[config.mk]
export PLATFORM = asap7
export DESIGN_NAME = mem_sram_ctrl
export DESIGN_NICKNAME = d
export VERILOG_FILES = /design/src/rtl/mem_sram_ctrl_pkg.sv /design/src/rtl/mem_sram_ctrl_phase_counter.sv /design/src/rtl/mem_sram_ctrl.sv
export SDC_FILE = /design/constraint.sdc
export NUM_CORES = 1
export LEC_CHECK = 0
export ABC_AREA = 0
export BUFFER_PORTS_ARGS = -buffer_cell BUFx2_ASAP7_75t_R
export CAP_MARGIN = 10
export CORE_MARGIN = 3
export CORE_UTILIZATION = 40
export CORNER = BC
export DETAILED_ROUTE_END_ITERATION = 8
export PLACE_DENSITY = 0.62
export SLEW_MARGIN = 25
export SYNTH_ARGS = -nofsm -noshare
export SYNTH_HDL_FRONTEND = slang
export SYNTH_HIERARCHICAL = 1
export SYNTH_MINIMUM_KEEP_SIZE = 0
export SYNTH_SLANG_ARGS = --single-unit
[constraint.sdc]
# times in ps, capacitances in fF
create_clock -name clk -period 250 [get_ports clk]
set_input_delay 75 -clock clk [delete_from_list [all_inputs] [get_ports clk]]
set_output_delay 75 -clock clk [all_outputs]
set_load 3 [all_outputs]
[src/rtl/mem_sram_ctrl_pkg.sv]
// mem_sram_ctrl_pkg: shared state encoding and defaults for the SRAM data-memory controller
package mem_sram_ctrl_pkg;
    typedef enum logic [1:0] {ST_IDLE, ST_LO, ST_HI, ST_DONE} state_e;
    localparam int DEF_BASE_ADDR     = 1024;
    localparam int DEF_ACCESS_CYCLES = 3;
    localparam int CNT_W             = 4;
endpackage

[src/rtl/mem_sram_ctrl_phase_counter.sv]
// sram_phase_counter: per-phase cycle counter with clear and terminal-count flag
module sram_phase_counter
    import mem_sram_ctrl_pkg::*;
#(
    parameter int TERM = DEF_ACCESS_CYCLES
) (
    input  logic clk,
    input  logic rst,
    input  logic clr_i,
    output logic last_o
);
    logic [CNT_W-1:0] cnt_q, cnt_d;
    // next count: restart on clear, otherwise advance
    always_comb cnt_d = clr_i ? '0 : cnt_q + 1'b1;
    // count register
    always_ff @(posedge clk) begin
        if (rst) cnt_q <= '0;
        else cnt_q <= cnt_d;
    end
    assign last_o = cnt_q == CNT_W'(TERM - 1);
endmodule

[src/rtl/mem_sram_ctrl.sv]
// mem_sram_ctrl: splits a 32-bit load/store into two half-word SRAM accesses and stalls the pipeline meanwhile
module mem_sram_ctrl
    import mem_sram_ctrl_pkg::*;
#(
    parameter int BIT_NUMBER    = 32,
    parameter int SRAM_ADDR_W   = 18,
    parameter int BASE_ADDR     = DEF_BASE_ADDR,
    parameter int ACCESS_CYCLES = DEF_ACCESS_CYCLES
) (
    input  logic                   clk,
    input  logic                   rst,
    input  logic                   rd_en,
    input  logic                   wr_en,
    input  logic [BIT_NUMBER-1:0]  address,
    input  logic [BIT_NUMBER-1:0]  write_data,
    output logic [BIT_NUMBER-1:0]  read_data,
    output logic                   ready,
    output logic [SRAM_ADDR_W-1:0] sram_addr,
    output logic [15:0]            sram_dq_out,
    input  logic [15:0]            sram_dq_in,
    output logic                   sram_dq_oe,
    output logic                   sram_we_n
);
    localparam int WORD_W = SRAM_ADDR_W - 1;

    state_e                  state_q, state_d;
    logic                    req, last, phase, hi;
    logic [BIT_NUMBER-1:0]   off;
    logic                    unused_off;
    logic [WORD_W-1:0]       word_q;
    logic [BIT_NUMBER-1:0]   data_q;
    logic                    wr_q;
    logic [15:0]             cap_lo_q;
    logic [SRAM_ADDR_W-1:0]  addr_hold_q;
    logic [15:0]             dq_hold_q;
    logic [BIT_NUMBER-1:0]   read_data_q;

    assign req   = rd_en | wr_en;
    assign phase = state_q == ST_LO || state_q == ST_HI;
    assign hi    = state_q == ST_HI;
    // word offset from the SRAM window; low-address wrap is intentional
    assign off        = address - BIT_NUMBER'(BASE_ADDR);
    assign unused_off = ^{off[BIT_NUMBER-1:SRAM_ADDR_W+1], off[1:0]};

    sram_phase_counter #(.TERM(ACCESS_CYCLES)) u_cnt (
        .clk    (clk),
        .rst    (rst),
        .clr_i  (!phase || last),
        .last_o (last)
    );

    // state register
    always_ff @(posedge clk) begin
        if (rst) state_q <= ST_IDLE;
        else state_q <= state_d;
    end

    // next state: accept, low half, high half, one release cycle
    always_comb begin
        state_d = state_q;
        case (state_q)
            ST_IDLE: state_d = req ? ST_LO : ST_IDLE;
            ST_LO:   state_d = last ? ST_HI : ST_LO;
            ST_HI:   state_d = last ? ST_DONE : ST_HI;
            default: state_d = ST_IDLE;
        endcase
    end

    // bus outputs; address and data hold their last driven value between phases
    always_comb begin
        ready       = state_q == ST_IDLE ? !req : state_q == ST_DONE;
        sram_addr   = phase ? {word_q, hi} : addr_hold_q;
        sram_dq_out = phase ? (hi ? data_q[31:16] : data_q[15:0]) : dq_hold_q;
        sram_dq_oe  = phase && wr_q;
        sram_we_n   = !(phase && wr_q && !last);
    end

    // request latch, bus hold registers and read capture
    always_ff @(posedge clk) begin
        if (rst) begin
            word_q      <= '0;
            data_q      <= '0;
            wr_q        <= 1'b0;
            cap_lo_q    <= '0;
            addr_hold_q <= '0;
            dq_hold_q   <= '0;
            read_data_q <= '0;
        end else begin
            if (state_q == ST_IDLE && req) begin
                word_q <= off[SRAM_ADDR_W:2];
                data_q <= write_data;
                wr_q   <= wr_en;
            end
            addr_hold_q <= sram_addr;
            dq_hold_q   <= sram_dq_out;
            if (phase && !hi && !wr_q && last) cap_lo_q <= sram_dq_in;
            if (hi && !wr_q && last) read_data_q <= {sram_dq_in, cap_lo_q};
        end
    end

    assign read_data = read_data_q;
endmodule

[asap7_excerpts/config.mk]
# Excerpt of asap7/config.mk
# The design's config.mk overrides what is set with ?=.
export DONT_USE_CELLS          = *x1p*_ASAP7* *xp*_ASAP7*
export DONT_USE_CELLS          += SDF* ICG*
export IO_PLACER_H             ?= M4
export IO_PLACER_V             ?= M5
export PLACE_DENSITY ?= 0.60
export MIN_ROUTING_LAYER       ?= M2
export MIN_CLK_ROUTING_LAYER   ?= M4
export MAX_ROUTING_LAYER       ?= M7
[asap7_excerpts/tech.lef]
# Excerpt of asap7/lef/asap7_tech_1x_201209.lef
LAYER M2
  TYPE ROUTING ;
  DIRECTION HORIZONTAL ;
  WIDTH 0.018 ;
  PITCH 0.045 0.036 ;
END M2
LAYER M3
  TYPE ROUTING ;
  DIRECTION VERTICAL ;
  PITCH 0.036 ;
  WIDTH 0.018 ;
END M3
LAYER M4
  TYPE ROUTING ;
  DIRECTION HORIZONTAL ;
  PITCH 0.048 ;
  WIDTH 0.024 ;
END M4
LAYER M5
  TYPE ROUTING ;
  DIRECTION VERTICAL ;
  PITCH 0.048 ;
  WIDTH 0.024 ;
END M5
LAYER M6
  TYPE ROUTING ;
  DIRECTION HORIZONTAL ;
  PITCH 0.064 ;
  WIDTH 0.032 ;
END M6
LAYER M7
  TYPE ROUTING ;
  DIRECTION VERTICAL ;
  PITCH 0.064 ;
  WIDTH 0.032 ;
  TYPE ROUTING ;
  DIRECTION VERTICAL ;
END M7
# Excerpt of asap7/lef/asap7sc7p5t_28_R_1x_220121a.lef
SITE asap7sc7p5t
  CLASS CORE ;
  SIZE 0.054 BY 0.270 ;
END asap7sc7p5t
[asap7_excerpts/setRC.tcl]
# Excerpt of asap7/setRC.tcl
# Resistance in kohm and capacitance in fF, per um of wire. Final timing uses extracted values instead.
set_layer_rc -layer M2 -resistance 4.62311E-02 -capacitance 1.84542E-01
set_layer_rc -layer M3 -resistance 3.63251E-02 -capacitance 1.53955E-01
set_layer_rc -layer M4 -resistance 2.03083E-02 -capacitance 1.89434E-01
set_layer_rc -layer M5 -resistance 1.93005E-02 -capacitance 1.71593E-01
set_layer_rc -layer M6 -resistance 1.18619E-02 -capacitance 1.76146E-01
set_layer_rc -layer M7 -resistance 1.25311E-02 -capacitance 1.47030E-01
set_wire_rc -signal -resistance 3.23151E-02 -capacitance 1.73323E-01
set_wire_rc -clock -resistance 5.13971E-02 -capacitance 1.44549E-01
[asap7_excerpts/cells.lib]
/* An excerpt, not the whole library; the values are those that the flow read. Cells: for some kinds
   of gate, the type with the most instances after synthesis (run 1). Some cells of the worst setup
   path after layout (run 1) are included. Some of that path's arcs have their delay table, with
   only the index points near the path's slews and loads. Further tables are examples, with their
   first few index points only. Units and nominal conditions, the same in each file, are given once.
   Other cells, attributes and tables are omitted. */
/* asap7/lib/NLDM/asap7sc7p5t_INVBUF_RVT_FF_nldm_220122.lib.gz */
library (asap7sc7p5t_INVBUF_RVT_FF_nldm_211120) {
  delay_model : table_lookup;
  capacitive_load_unit (1,ff);
  leakage_power_unit : "1pW";
  time_unit : "1ps";
  voltage_unit : "1V";
  nom_temperature : 0;
  nom_voltage : 0.77;
  operating_conditions (PVT_0P77V_0C) {
    process : 1;
    temperature : 0;
    voltage : 0.77;
  }
  lu_table_template (delay_template_7x7_x1) {
    variable_1 : input_net_transition;
    variable_2 : total_output_net_capacitance;
  }
  cell (BUFx6f_ASAP7_75t_R) {
    area : 0.1458;
    pin (Y) {
      direction : output;
      function : "A";
      timing () {
        related_pin : "A";
        timing_sense : positive_unate;
        timing_type : combinational;
        cell_fall (delay_template_7x7_x1) {
          index_1 ("10, 20");
          index_2 ("11.52, 23.04");
          values ( \
            "17.745, 22.5971", \
            "20.795, 25.6444" \
          );
        }
      }
    }
    pin (A) {
      direction : input;
      capacitance : 1.33316;
      rise_capacitance : 1.33316;
      fall_capacitance : 1.32962;
    }
  }
  cell (INVx1_ASAP7_75t_R) {
    area : 0.04374;
    leakage_power () {
      value : 32.6162;
    }
    pin (Y) {
      direction : output;
      function : "!A";
    }
    pin (A) {
      direction : input;
      capacitance : 0.683716;
      rise_capacitance : 0.683678;
      fall_capacitance : 0.683716;
    }
  }
}
/* asap7/lib/NLDM/asap7sc7p5t_OA_RVT_FF_nldm_211120.lib.gz */
library (asap7sc7p5t_OA_RVT_FF_nldm_211120) {
  cell (OA211x2_ASAP7_75t_R) {
    area : 0.11664;
    leakage_power () {
      value : 109.87;
    }
    pin (Y) {
      direction : output;
      function : "(A1 * B * C) + (A2 * B * C)";
    }
    pin (A1) {
      direction : input;
      capacitance : 0.541166;
      rise_capacitance : 0.536639;
      fall_capacitance : 0.541166;
    }
    pin (A2) {
      direction : input;
      capacitance : 0.570419;
      rise_capacitance : 0.570067;
      fall_capacitance : 0.570419;
    }
    pin (B) {
      direction : input;
      capacitance : 0.437017;
      rise_capacitance : 0.437017;
      fall_capacitance : 0.430291;
    }
    pin (C) {
      direction : input;
      capacitance : 0.447261;
      rise_capacitance : 0.447261;
      fall_capacitance : 0.439142;
    }
  }
}
/* asap7/lib/NLDM/asap7sc7p5t_SIMPLE_RVT_FF_nldm_211120.lib.gz */
library (asap7sc7p5t_SIMPLE_RVT_FF_nldm_250407) {
  lu_table_template (delay_template_7x7) {
    variable_1 : input_net_transition;
    variable_2 : total_output_net_capacitance;
  }
  cell (NOR2x1_ASAP7_75t_R) {
    area : 0.08748;
    pin (Y) {
      direction : output;
      function : "(!A * !B)";
      timing () {
        related_pin : "A";
        timing_sense : negative_unate;
        timing_type : combinational;
        cell_fall (delay_template_7x7) {
          index_1 ("20, 40");
          index_2 ("1.44, 2.88");
          values ( \
            "13.0528, 16.8839", \
            "16.8677, 21.8466" \
          );
        }
      }
    }
    pin (A) {
      direction : input;
      capacitance : 1.08944;
      rise_capacitance : 1.05275;
      fall_capacitance : 1.08944;
    }
    pin (B) {
      direction : input;
      capacitance : 1.10419;
      rise_capacitance : 1.10419;
      fall_capacitance : 1.10223;
    }
  }
  cell (OR2x2_ASAP7_75t_R) {
    area : 0.08748;
    cell_leakage_power : 106.799;
    leakage_power () {
      value : 106.799;
    }
    pin (Y) {
      direction : output;
      function : "(A) + (B)";
    }
    pin (A) {
      direction : input;
      capacitance : 0.574119;
      rise_capacitance : 0.561511;
      fall_capacitance : 0.574119;
    }
    pin (B) {
      direction : input;
      capacitance : 0.572042;
      rise_capacitance : 0.572042;
      fall_capacitance : 0.571471;
    }
  }
  cell (OR3x1_ASAP7_75t_R) {
    area : 0.08748;
    pin (Y) {
      direction : output;
      function : "(A) + (B) + (C)";
      timing () {
        related_pin : "A";
        timing_sense : positive_unate;
        timing_type : combinational;
        cell_fall (delay_template_7x7) {
          index_1 ("5, 10, 20, 40");
          index_2 ("1.44, 2.88, 5.76");
          values ( \
            "20.5635, 24.8166, 32.2026", \
            "21.7854, 26.045, 33.4353", \
            "24.6317, 28.8915, 36.2849", \
            "29.1725, 33.542, 41.0852" \
          );
        }
      }
    }
    pin (A) {
      direction : input;
      capacitance : 0.653695;
      rise_capacitance : 0.653695;
      fall_capacitance : 0.652467;
    }
    pin (B) {
      direction : input;
      capacitance : 0.613187;
      rise_capacitance : 0.60146;
      fall_capacitance : 0.613187;
    }
    pin (C) {
      direction : input;
      capacitance : 0.646268;
      rise_capacitance : 0.633163;
      fall_capacitance : 0.646268;
    }
  }
  cell (XOR2x2_ASAP7_75t_R) {
    area : 0.16038;
    pin (Y) {
      direction : output;
      function : "(A * !B) + (!A * B)";
      timing () {
        related_pin : "A";
        timing_sense : non_unate;
        timing_type : combinational;
        cell_rise (delay_template_7x7) {
          index_1 ("10, 20");
          index_2 ("1.44, 2.88, 5.76");
          values ( \
            "24.9618, 27.5928, 32.0635", \
            "27.5547, 30.1879, 34.6614" \
          );
        }
      }
    }
    pin (A) {
      direction : input;
      capacitance : 0.995826;
      rise_capacitance : 0.918719;
      fall_capacitance : 0.995826;
    }
    pin (B) {
      direction : input;
      capacitance : 1.08174;
      rise_capacitance : 1.08174;
      fall_capacitance : 1.0752;
    }
  }
}
/* asap7/lib/NLDM/asap7sc7p5t_SEQ_RVT_FF_nldm_220123.lib */
library (asap7sc7p5t_SEQ_RVT_FF_nldm_220123) {
  lu_table_template (delay_template_7x7) {
    variable_1 : input_net_transition;
    variable_2 : total_output_net_capacitance;
  }
  power_lut_template (passive_power_template_7x1) {
    variable_1 : input_transition_time;
  }
  cell (DFFHQNx1_ASAP7_75t_R) {
    area : 0.2916;
    leakage_power () {
      value : 150.698;
    }
    pin (QN) {
      direction : output;
      function : "IQN";
    }
    pin (CLK) {
      direction : input;
      capacitance : 0.52201;
      rise_capacitance : 0.517449;
      fall_capacitance : 0.52201;
      internal_power () {
        when : "(!D * !QN)";
        fall_power (passive_power_template_7x1) {
          index_1 ("5, 10");
          values ( \
            "0.729938, 0.724046" \
          );
        }
      }
    }
    pin (D) {
      direction : input;
      capacitance : 0.62135;
      rise_capacitance : 0.62135;
      fall_capacitance : 0.619256;
    }
    ff (IQN,IQNN) {
      clocked_on : "CLK";
      next_state : "!D";
    }
  }
  cell (DFFHQNx2_ASAP7_75t_R) {
    area : 0.30618;
    pin (QN) {
      direction : output;
      function : "IQN";
      timing () {
        related_pin : "CLK";
        timing_sense : non_unate;
        timing_type : rising_edge;
        cell_fall (delay_template_7x7) {
          index_1 ("10, 20");
          index_2 ("1.44, 2.88, 5.76");
          values ( \
            "41.4538, 45.5373, 52.0612", \
            "44.188, 48.2708, 54.794" \
          );
        }
      }
    }
    pin (CLK) {
      direction : input;
      capacitance : 0.521959;
      rise_capacitance : 0.517415;
      fall_capacitance : 0.521959;
    }
    pin (D) {
      direction : input;
      capacitance : 0.621553;
      rise_capacitance : 0.621553;
      fall_capacitance : 0.619432;
    }
    ff (IQN,IQNN) {
      clocked_on : "CLK";
      next_state : "!D";
    }
  }
}
# Use of the excerpt's cells after synthesis (run 1)
# synth_cells_by_type
lib_cell,count,total_area_um2
DFFHQNx1,138,40.241
OA211x2,124,14.463
INVx1,117,5.118
OR2x2,55,4.811
OR3x1,6,0.525
BUFx6f,5,0.729
XOR2x2,4,0.642
NOR2x1,3,0.262
other types (20),252,25.821
total,704,92.612

# Slew, load and delay along the final worst setup path (run 1)
# Loads are pin plus wire capacitance. Wire resistance can move a delay away from a plain table lookup.
# layout_path_start
kind,reg2out
launch_clock_arrival_ps,60.6
# layout_path_arcs
lib_cell,pins,edges,wire_delay_in_ps,in_slew_ps,load_fF,cell_delay_ps,out_arrival_ps
DFFHQNx2,CLK -> QN,rise -> fall,0.0,11.0,2.50,44.6,105.2
BUFx6f,A -> Y,fall -> fall,0.2,19.7,12.57,19.0,124.5
XOR2x2,A -> Y,fall -> rise,2.4,17.7,5.33,33.2,160.1
NOR2x1,A -> Y,rise -> fall,0.3,20.8,1.73,14.0,174.4
OR3x1,A -> Y,fall -> fall,0.2,15.6,1.68,23.9,198.4
BUFx3,A -> Y,fall -> fall,0.5,13.9,3.28,16.8,215.8
# layout_capture
t_arrival_ps,216.2
required_ps,175.0
path_slack_ps,-41.2

==> metrics.yaml, run 1 <==
status: "finished, violations left"
failed_checks: "setup timing"
fill_cells: 1158
grt_pass1_wl_um: 3520
seq_area_frac_synth_pct: 43.5
synth_most_common_cell: "DFFHQNx1"
ant_nets: 0
rsz0062_at_grt: "true"
internal_power_mw: 1.79
p_leak_nw: 74.8
clkPwrFrac_pct: 43.0
timing.fmax_mhz: 3430
ir_worst_vdd_mv: 5.33
port_buffers: 137
cts_buffer_depth: 2
cts.sinks: 138
r2r_cells: 6
holdPathStages: 2
swShare_pct: 24.6
netlist.area_leader.share_pct: 43.5
grt_max_degree: 49
syn-num-nets: 788
drt-total-wl_um: 2320
tritoncts: "done"
critPathLaunchType: "flop"
layout_min_cycle_time_ps: 291
min_path_type: "input pin to flop"
path_class: "flop to output port"
start_util_pct: 41.1
synth_compound_area_share_pct: 25.7
final.setup.worst_slack_ps: -41.2
multiInputGateArea_um2: 42.5
worst_pin_slew_ps: 83.5
drc: 0
clock_latency_ps: 66
h-tree-depth: 4
skew_ps: 8.00
hpwl_um: 1630
wl_per_cell_um: 2.43
drtIter0Drc: 160
grt-ovfl-total: 0
synth_top_area_cell: "DFFHQNx1"
timing_hold_violations_final: 0
synthTopCellsByArea: "DFFHQNx1 43%, OA211x2 16%, INVx1 5.5%"
yosys_warnings: 33
root_buffer: "BUFx4"
slew_headroom_pct: 73.9
path_max_fanout: 6
final_core_util_pct: 50.1
synth_top_flop_cell: "DFFHQNx1"
synth-simple-area-share_pct: 18.6
routabilityCongestion: 0.526
io-pin-count: 153
fin_crit_sh_pct: 116
hold_slack_ps: 28.7
synth_common_cells: "138 x DFFHQNx1, 124 x OA211x2, 117 x INVx1"
switching_power_uw: 584
power_mw: 2.38
numCtsBuffers: 17
synthesis.area_um2: 92.6
die_w_um: 21.2
synth-seq-cells: 138
first_pass_iters: 4
nets: 917
via_count: 6791
grt_pass1_vias: 6387
drive_gt1_share_pct: 52.4
finalSetupViolations: 37
rows: 55
synth_comb_area_leader: "compound AO/OA/AOI/OAI gates"
area_delta_synth_final_pct: 21.8
num_antenna_cells: 0
slew_viol_final: 0
sequentialPowerShare_pct: 39.2
regArea_um2: 40.3
clkSlewWorstSetupHoldPaths_ps: 12
synth-adder-area-share_pct: 0.142
syn_avg_cell_area_um2: 0.132
grt_usage_pct: 6.09
hold_buffers: 0
via_per_inst: 7.10
die_area_um2: 450
cap_viol_max_count: 0
cp.required_ps: 175
crit_path_end_kind: "output port"
die_h_um: 21.2
synth_cell_types: 28
worstPathArrival_ps: 216
fin_setup_tns_ps: -1354
yosys.area_share.xor_xnor_pct: 1.04
core_um2: 225
p_comb_share_pct: 17.8
p_per_area_mw_per_mm2: 21100
synthArstFlopShare_pct: 0
synthCells: 704
metal layers:
| metal | share of wire (%) | vias up | GRT usage [%] | wire length, um |
|---|---|---|---|---|
| M1 | - | 2668 | - | - |
| M2 | 38 | 3622 | 12.8 | 885 |
| M3 | 42 | 382 | 10.7 | 984 |
| M4 | 12 | 119 | 3.70 | 282 |
| M5 | 7.2 | 0 | 2.99 | 168 |
| M6 | 0 | 0 | 0 | 0 |
| M7 | 0 | - | 0 | 0 |
sequential cells by signal (all words and copies together), names as in the netlist:
name         count
addr_hold_q     18
cap_lo_q        16
dq_hold_q       16
data_q          32
read_data       32
word_q          17
state_q          2
u_cnt/cnt_q      4
wr_q             1
layout by cell type (no fill, tap or decap):
cell and n:
DFFHQNx1 136, OA211x2 124, INVx1 116, BUFx2 109, OR2x2 55, OR4x1 50, NAND2x1 37, BUFx3 28
BUFx6f 24, AND2x2 23, OA21x2 23, AOI211x1 19, AOI21x1 17, BUFx10 16, AND3x1 7, BUFx4f 7
OR3x1 6, OAI21x1 5, XOR2x2 4, INVx3 4, BUFx12f 4, AND2x4 3, NOR2x1 3, AOI221x1 3
BUFx12 3, BUFx24 3, INVx5 2, XNOR2x2 2, OA31x2 2, BUFx4 2, DFFHQNx2 2, NAND2x2 1
MAJx2 1, AO21x1 1, INVx2 1, OR5x1 1, XNOR2x1 1, AND4x1 1
critical path, stage by stage (launching register included):
cell and delay (ps):
DFFHQNx2 45, BUFx6f 19, XOR2x2 33, NOR2x1 14
OR3x1 24, BUFx3 17
layout make-up:
| class | instances | share of cell area (%) |
|---|---|---|
| multi-input cells | 389 | 37.6 |
| flip-flops and latches | 138 | 35.7 |
| repair buffers | 169 | 13.6 |
| clock buffers | 27 | 5.18 |
| inverters | 118 | 4.64 |
| well taps | 110 | 2.84 |
| clock inverters | 5 | 0.349 |
worst paths after layout:
| kind | start | to | slack [ps] |
|---|---|---|---|
| min reg2reg | word_q[16] | addr_hold_q[17] | 41 |
| min | write_data[7] | data_q[7] | 29 |
| max reg2reg | state_q[0] | cap_lo_q[14] | 20 |
| max | state_q[0] | sram_dq_out[15] | -41 |
stage by stage:
step / instances / worst slack, ps / cell area [um2]
6_report: 956 / -41.2 / 113
5_1_grt: 956 / -49.5 / 113
4_1_cts: 955 / -42.1 / 112
3_5_place_dp: 912 / -5.31 / 103
3_3_place_gp: 912 / -3.44 / 103
2_1_floorplan: 704 / 27.0 / 92.6
power by group through the flow:
stage	clock, mW	sequential (mW)	combinational, mW
floorplan	0	0.953	0.303
global placement	0	0.957	0.377
detailed placement	0	0.958	0.380
CTS	1.03	0.932	0.419
global route	1.06	0.934	0.443
finish	1.02	0.932	0.423
logic make-up after synthesis:
logic type	after synthesis
AOI/OAI and AO/OA	194
and+or+nand+nor	187
adders and majority gates	1
xor gates and xnor gates	6
DFF	138
buffers and inverters	178
repair_timing:
item                                    CTS  global route
pin swaps                                 5             1
cloned                                    4             0
resized for setup                        48            14
setup buffers                             7             1
endpoints found under the setup margin   37            37
No activity file was read; power rests on OpenSTA's default activity.
==> run 2, diff against run 1 <==
==> constraint.sdc (replaced) <==
# times in ps, capacitances in fF
create_clock -name clk -period 270 [get_ports clk]
set_input_delay 81 -clock clk [delete_from_list [all_inputs] [get_ports clk]]
set_output_delay 81 -clock clk [all_outputs]
set_load 3 [all_outputs]
==> run 2 against run 1 <==
- the flow still finishes with violations (setup timing)
- clock skew down 4.5 ps
- global-route usage is 0.089 points higher
- hold slack better by 8.6 ps
- flip-flop and latch count is the same
- power shrank 13%
- sequential power down 7.4%
- final cell count is 0.31% higher
- clock power fell by 20%
- sequential share of layout area grew 0.17 points
- utilization down 0.24 points
- die area did not move
- largest power group is now registers
==> metrics.yaml, run 2 (synthesized netlist as in run 1, its figures left out) <==
drtIter0Drc: 153
die_h_um: 21.2
status: "finished, violations left"
ant_nets: 0
path_max_fanout: 9
timing.fmax_mhz: 3340
cp.required_ps: 189
r2r_setup_slack_ps: 34
p_leak_nw: 74.3
grt_pass1_vias: 6350
failed_checks: "setup timing"
via_per_inst: 7.16
m2Wirelength_um: 924
layout_min_cycle_time_ps: 299
wl_per_cell_um: 2.48
cts.sinks: 138
port_buffers: 137
drc: 0
r2r_cells: 6
skew_ps: 3.45
multiInputGateArea_um2: 42.5
m3_length_um: 1020
cts_buffer_depth: 2
min_to: "word_q[14]"
via_count: 6862
fill_cells: 1190
clock_latency_ps: 62
timing_hold_violations_final: 0
sequentialPowerShare_pct: 41.7
num_antenna_cells: 0
finalSetupViolations: 37
power_mw: 2.07
hold_start: "address[16]"
nets: 921
clkPwrFrac_pct: 39.3
grt_usage_pct: 6.18
clkSlewWorstSetupHoldPaths_ps: 11
die_area_um2: 450
hold_buffers: 0
p_per_area_mw_per_mm2: 18400
routabilityCongestion: 0.535
final_common_cell: "DFFHQNx1"
regArea_um2: 40.3
fin_crit_sh_pct: 111
postPlaceCellArea_um2: 103
grt_max_degree: 49
drt-total-wl_um: 2380
cap_viol_max_count: 0
path_class: "flop to output port"
area_delta_synth_final_pct: 21.2
critPathLaunchType: "flop"
rows: 55
first_pass_iters: 4
grt-ovfl-total: 0
p_comb_share_pct: 19.1
internal_power_mw: 1.53
rsz0062_at_grt: "true"
switching_power_uw: 540
slew_headroom_pct: 66.6
ir_worst_vdd_mv: 4.45
min_path_type: "input pin to flop"
start_util_pct: 41.1
fin_area_um2: 112
numCtsBuffers: 17
worst_pin_slew_ps: 107
timing.rr.end: "cap_lo_q[12]"
final_cell_mix: "136 x DFFHQNx1, 124 x OA211x2, 115 x INVx1, 103 x BUFx2, 55 x OR2x2"
r2r-start: "state_q[0]"
drive_gt1_share_pct: 52.4
crit_path_end_kind: "output port"
slew_viol_final: 0
worstPathArrival_ps: 218
hpwl_um: 1630
tritoncts: "done"
io-pin-count: 153
die_w_um: 21.2
core_um2: 225
swShare_pct: 26.1
final.setup.worst_slack_ps: -29.0
wl_m4_um: 272
holdPathStages: 3
h-tree-depth: 4
root_buffer: "BUFx4"
grt_pass1_wl_um: 3570
-- run 2: cell types whose count changed in the layout (fill, tap and decap cells not counted), sizes merged --
| cell | change |
|---|---|
| BUF | -1 |
| INV | +3 |
| XNOR2 | +1 |
-- run 2: power groups by stage --
stage	Clock [mW]	Sequential, mW	Combinational [mW]
6_report	0.813	0.863	0.395
5_1_grt	0.846	0.865	0.415
4_1_cts	0.821	0.864	0.392
3_5_place_dp	0	0.887	0.349
3_3_place_gp	0	0.886	0.347
2_1_floorplan	0	0.882	0.281
-- run 2: worst max path at each step --
| stage | from | end | slack (ps) | cells after the start |
|---|---|---|---|---|
| after floorplan | state_q[1] | sram_dq_oe | 41 | 4 |
| after global placement | state_q[1] | sram_dq_out[8] | -4 | 4 |
| after detailed placement | state_q[1] | sram_dq_out[6] | -4 | 4 |
| after CTS | state_q[0] | sram_addr[2] | -29 | 5 |
| after global routing | state_q[0] | sram_dq_out[15] | -37 | 5 |
| final | state_q[0] | sram_dq_out[13] | -29 | 6 |
-- run 2: critical path: stages, from the launching register on --
cell and delay [ps]:
DFFHQNx2 44, BUFx6f 19, BUFx6f 20, NAND2x1 7
OA211x2 28, OR2x2 18, BUFx6f 13
-- run 2: final cells by class --
type                    count  share of cell area (%)
clock buffers              23                    4.08
clock inverters             8                   0.597
inverters                 118                    4.66
multi-input cells         390                    37.9
flip-flops and latches    138                    35.9
well taps                 110                    2.86
repair buffers            172                    14.1
-- run 2: routing by layer --
metal | share of wire, % | vias up | GRT usage [%]
M7 | 0 | - | 0
M6 | 0 | 0 | 0
M5 | 7.0 | 0 | 2.98
M4 | 11 | 100 | 3.62
M3 | 43 | 362 | 10.7
M2 | 39 | 3726 | 13.3
M1 | - | 2674 | -
-- run 2: what timing repair did --
action / in CTS / in global routing
setup endpoints to repair: 37 / 37
setup buffers: 10 / 0
gates cloned: 5 / 3
pin swaps: 3 / 7
resized for setup: 60 / 13
-- run 2: stage by stage --
stage	cells	setup slack (ps)	hold slack [ps]	utilization, %	setup TNS (ps)
finish	959	-29.0	37.3	49.8	-883
global route	959	-36.8	33.3	49.8	-1180
CTS	956	-29.2	35.1	49.6	-930
detailed placement	910	-4.08	45.0	45.7	-52.4
global placement	910	-3.74	44.2	45.7	-50.2
floorplan	704	41.0	43.4	-	0
==> run 3, diff against run 2 <==
--- a/config.mk
+++ b/config.mk
@@ -8,11 +8,13 @@
 export ABC_AREA = 0
 export BUFFER_PORTS_ARGS = -buffer_cell BUFx2_ASAP7_75t_R
 export CAP_MARGIN = 10
+export CELL_PAD_IN_SITES_DETAIL_PLACEMENT = 1
+export CELL_PAD_IN_SITES_GLOBAL_PLACEMENT = 2
 export CORE_MARGIN = 3
-export CORE_UTILIZATION = 40
+export CORE_UTILIZATION = 36
 export CORNER = BC
 export DETAILED_ROUTE_END_ITERATION = 8
-export PLACE_DENSITY = 0.62
+export PLACE_DENSITY = 0.81
 export SLEW_MARGIN = 25
 export SYNTH_ARGS = -nofsm -noshare
 export SYNTH_HDL_FRONTEND = slang
==> run 3 against run 2 <==
- flip-flop and latch count unchanged
- non-clock buffer count rose by 15
- worst setup slack got worse by 3.1 ps
- cell area increased by 3.2%
- sequential share of layout area shrank 1.1 points
- critical path type unchanged
- wire length increased by 4.6%
- final cell count up 2.3%
- the run still ends with setup timing unresolved
- register-to-register slack better by 5 ps
- clock power is 19% higher
- critical path depth down 1
- fmax decreased by 1.0%
- utilization decreased by 3.5 points
==> metrics.yaml, run 3 (synthesized netlist as in run 1, its figures left out) <==
min_path_type: "input pin to flop"
worstPathArrival_ps: 221
clock_latency_ps: 62
via_per_inst: 7.01
layoutNonFillerInstCount: 981
cts_buffer_depth: 2
drt-total-wl_um: 2490
num_antenna_cells: 0
io-pin-count: 153
final.setup.worst_slack_ps: -32.1
hold_buffers: 0
area_delta_synth_final_pct: 25.1
drtIter0Drc: 155
rows: 58
timing.fmax_mhz: 3310
timing_hold_violations_final: 0
p_per_area_mw_per_mm2: 19400
grt_usage_pct: 6.06
status: "finished, violations left"
grt-ovfl-total: 0
finalSetupViolations: 37
fill_cells: 1605
final_common_cell: "DFFHQNx1"
die_h_um: 22.0
slowest_stage: "DFFHQNx2"
cap_viol_max_count: 0
cts.sinks: 138
dp_worst_setup_slack_ps: 24.4
p_leak_nw: 77.3
first_pass_iters: 4
slew_viol_final: 0
slew_headroom_pct: 70.9
crit_path_end_kind: "output port"
slowest_delay_ps: 42
critPathLaunchType: "flop"
root_buffer: "BUFx4"
fin_area_um2: 116
die_w_um: 22.0
cp.required_ps: 189
core_um2: 250
postPlaceCellArea_um2: 104
ant_nets: 0
path_max_fanout: 7
grt_max_degree: 40
nets: 936
drc: 0
clkSlewWorstSetupHoldPaths_ps: 13
wl_per_cell_um: 2.54
ir_worst_vdd_mv: 6.52
rsz0062_at_grt: "true"
crit_chain: "BUFx6f, XOR2x2, NOR2x1, OR3x1, BUFx3"
grt_pass1_wl_um: 3720
start_util_pct: 37.0
skew_ps: 3.76
grt_pass1_vias: 6825
layout_min_cycle_time_ps: 302
final_cell_mix: "136 x DFFHQNx1, 124 x OA211x2, 116 x INVx1, 109 x BUFx2, 55 x OR2x2"
routabilityCongestion: 0.513
path_class: "flop to output port"
via_count: 6874
numCtsBuffers: 17
dpl.cell_count: 919
power_mw: 2.24
path_delay_family: "flip-flops"
h-tree-depth: 4
die_area_um2: 486
crit_buf_inv: 2
drive_gt1_share_pct: 53.5
worst_pin_slew_ps: 93.2
failed_checks: "setup timing"
port_buffers: 137
hpwl_um: 1770
tritoncts: "done"
fin_crit_sh_pct: 112
## run 3: changes by cell type in the layout (fill, tap and decap cells not counted), sizes merged
cell	previous run	this run
BUF	195	209
CKINVDC	0	2
## run 3: repair_timing
action / 4_1_cts / 5_1_grt
setup buffers: 24 / 1
setup endpoints to repair: 37 / 37
gates resized for setup: 45 / 15
cloned: 4 / 1
pin swaps: 12 / 9
## run 3: layout make-up
| cell class | count | area, um2 | share of cell area, % |
|---|---|---|---|
| Tap cell | 116 | 3.38 | 2.92 |
| Timing Repair Buffer | 187 | 17.5 | 15.1 |
| Clock inverter | 10 | 1.44 | 1.25 |
| Clock buffer | 22 | 5.35 | 4.62 |
| Inverter | 118 | 5.21 | 4.49 |
| Multi-Input combinational cell | 390 | 42.8 | 36.9 |
| Sequential cell | 138 | 40.3 | 34.8 |
## run 3: path summary, 6_finish.rpt
check,to,from,slack (ps),cells past startpoint
min reg2reg,addr_hold_q[3],word_q[2],44,1
min,word_q[14],address[16],37,3
max reg2reg,cap_lo_q[13],state_q[0],39,6
max,sram_dq_out[15],state_q[0],-32,5
## run 3: tightest hold or removal path: cells and delay by family
family                 cells  cell delay [ps]
buffers and inverters      1               13
AO/OA/AOI/OAI              2               15
## run 3: power by group
group | switching (mW) | leakage, nW | internal (mW)
logic | 0.190 | 48.7 | 0.223
registers | 0.0298 | 22.5 | 0.833
clock network | 0.368 | 6.09 | 0.600
## run 3: layer usage
layer | up-vias | global-route usage (%) | wire [um]
M7 | - | 0 | 0
M6 | 0 | 0 | 0
M5 | 0 | 2.49 | 162
M4 | 108 | 3.29 | 239
M3 | 273 | 12.3 | 1190
M2 | 3789 | 11.5 | 905
M1 | 2704 | - | -
## run 3: per-stage QoR
stage	TNS (ps)	hold WS, ps	util, %
2_1_floorplan	0	43.4	-
3_3_place_gp	0	44.2	41.4
3_5_place_dp	0	45.0	41.4
4_1_cts	-970	34.5	45.9
5_1_grt	-1236	32.9	46.3
6_report	-990	36.8	46.3
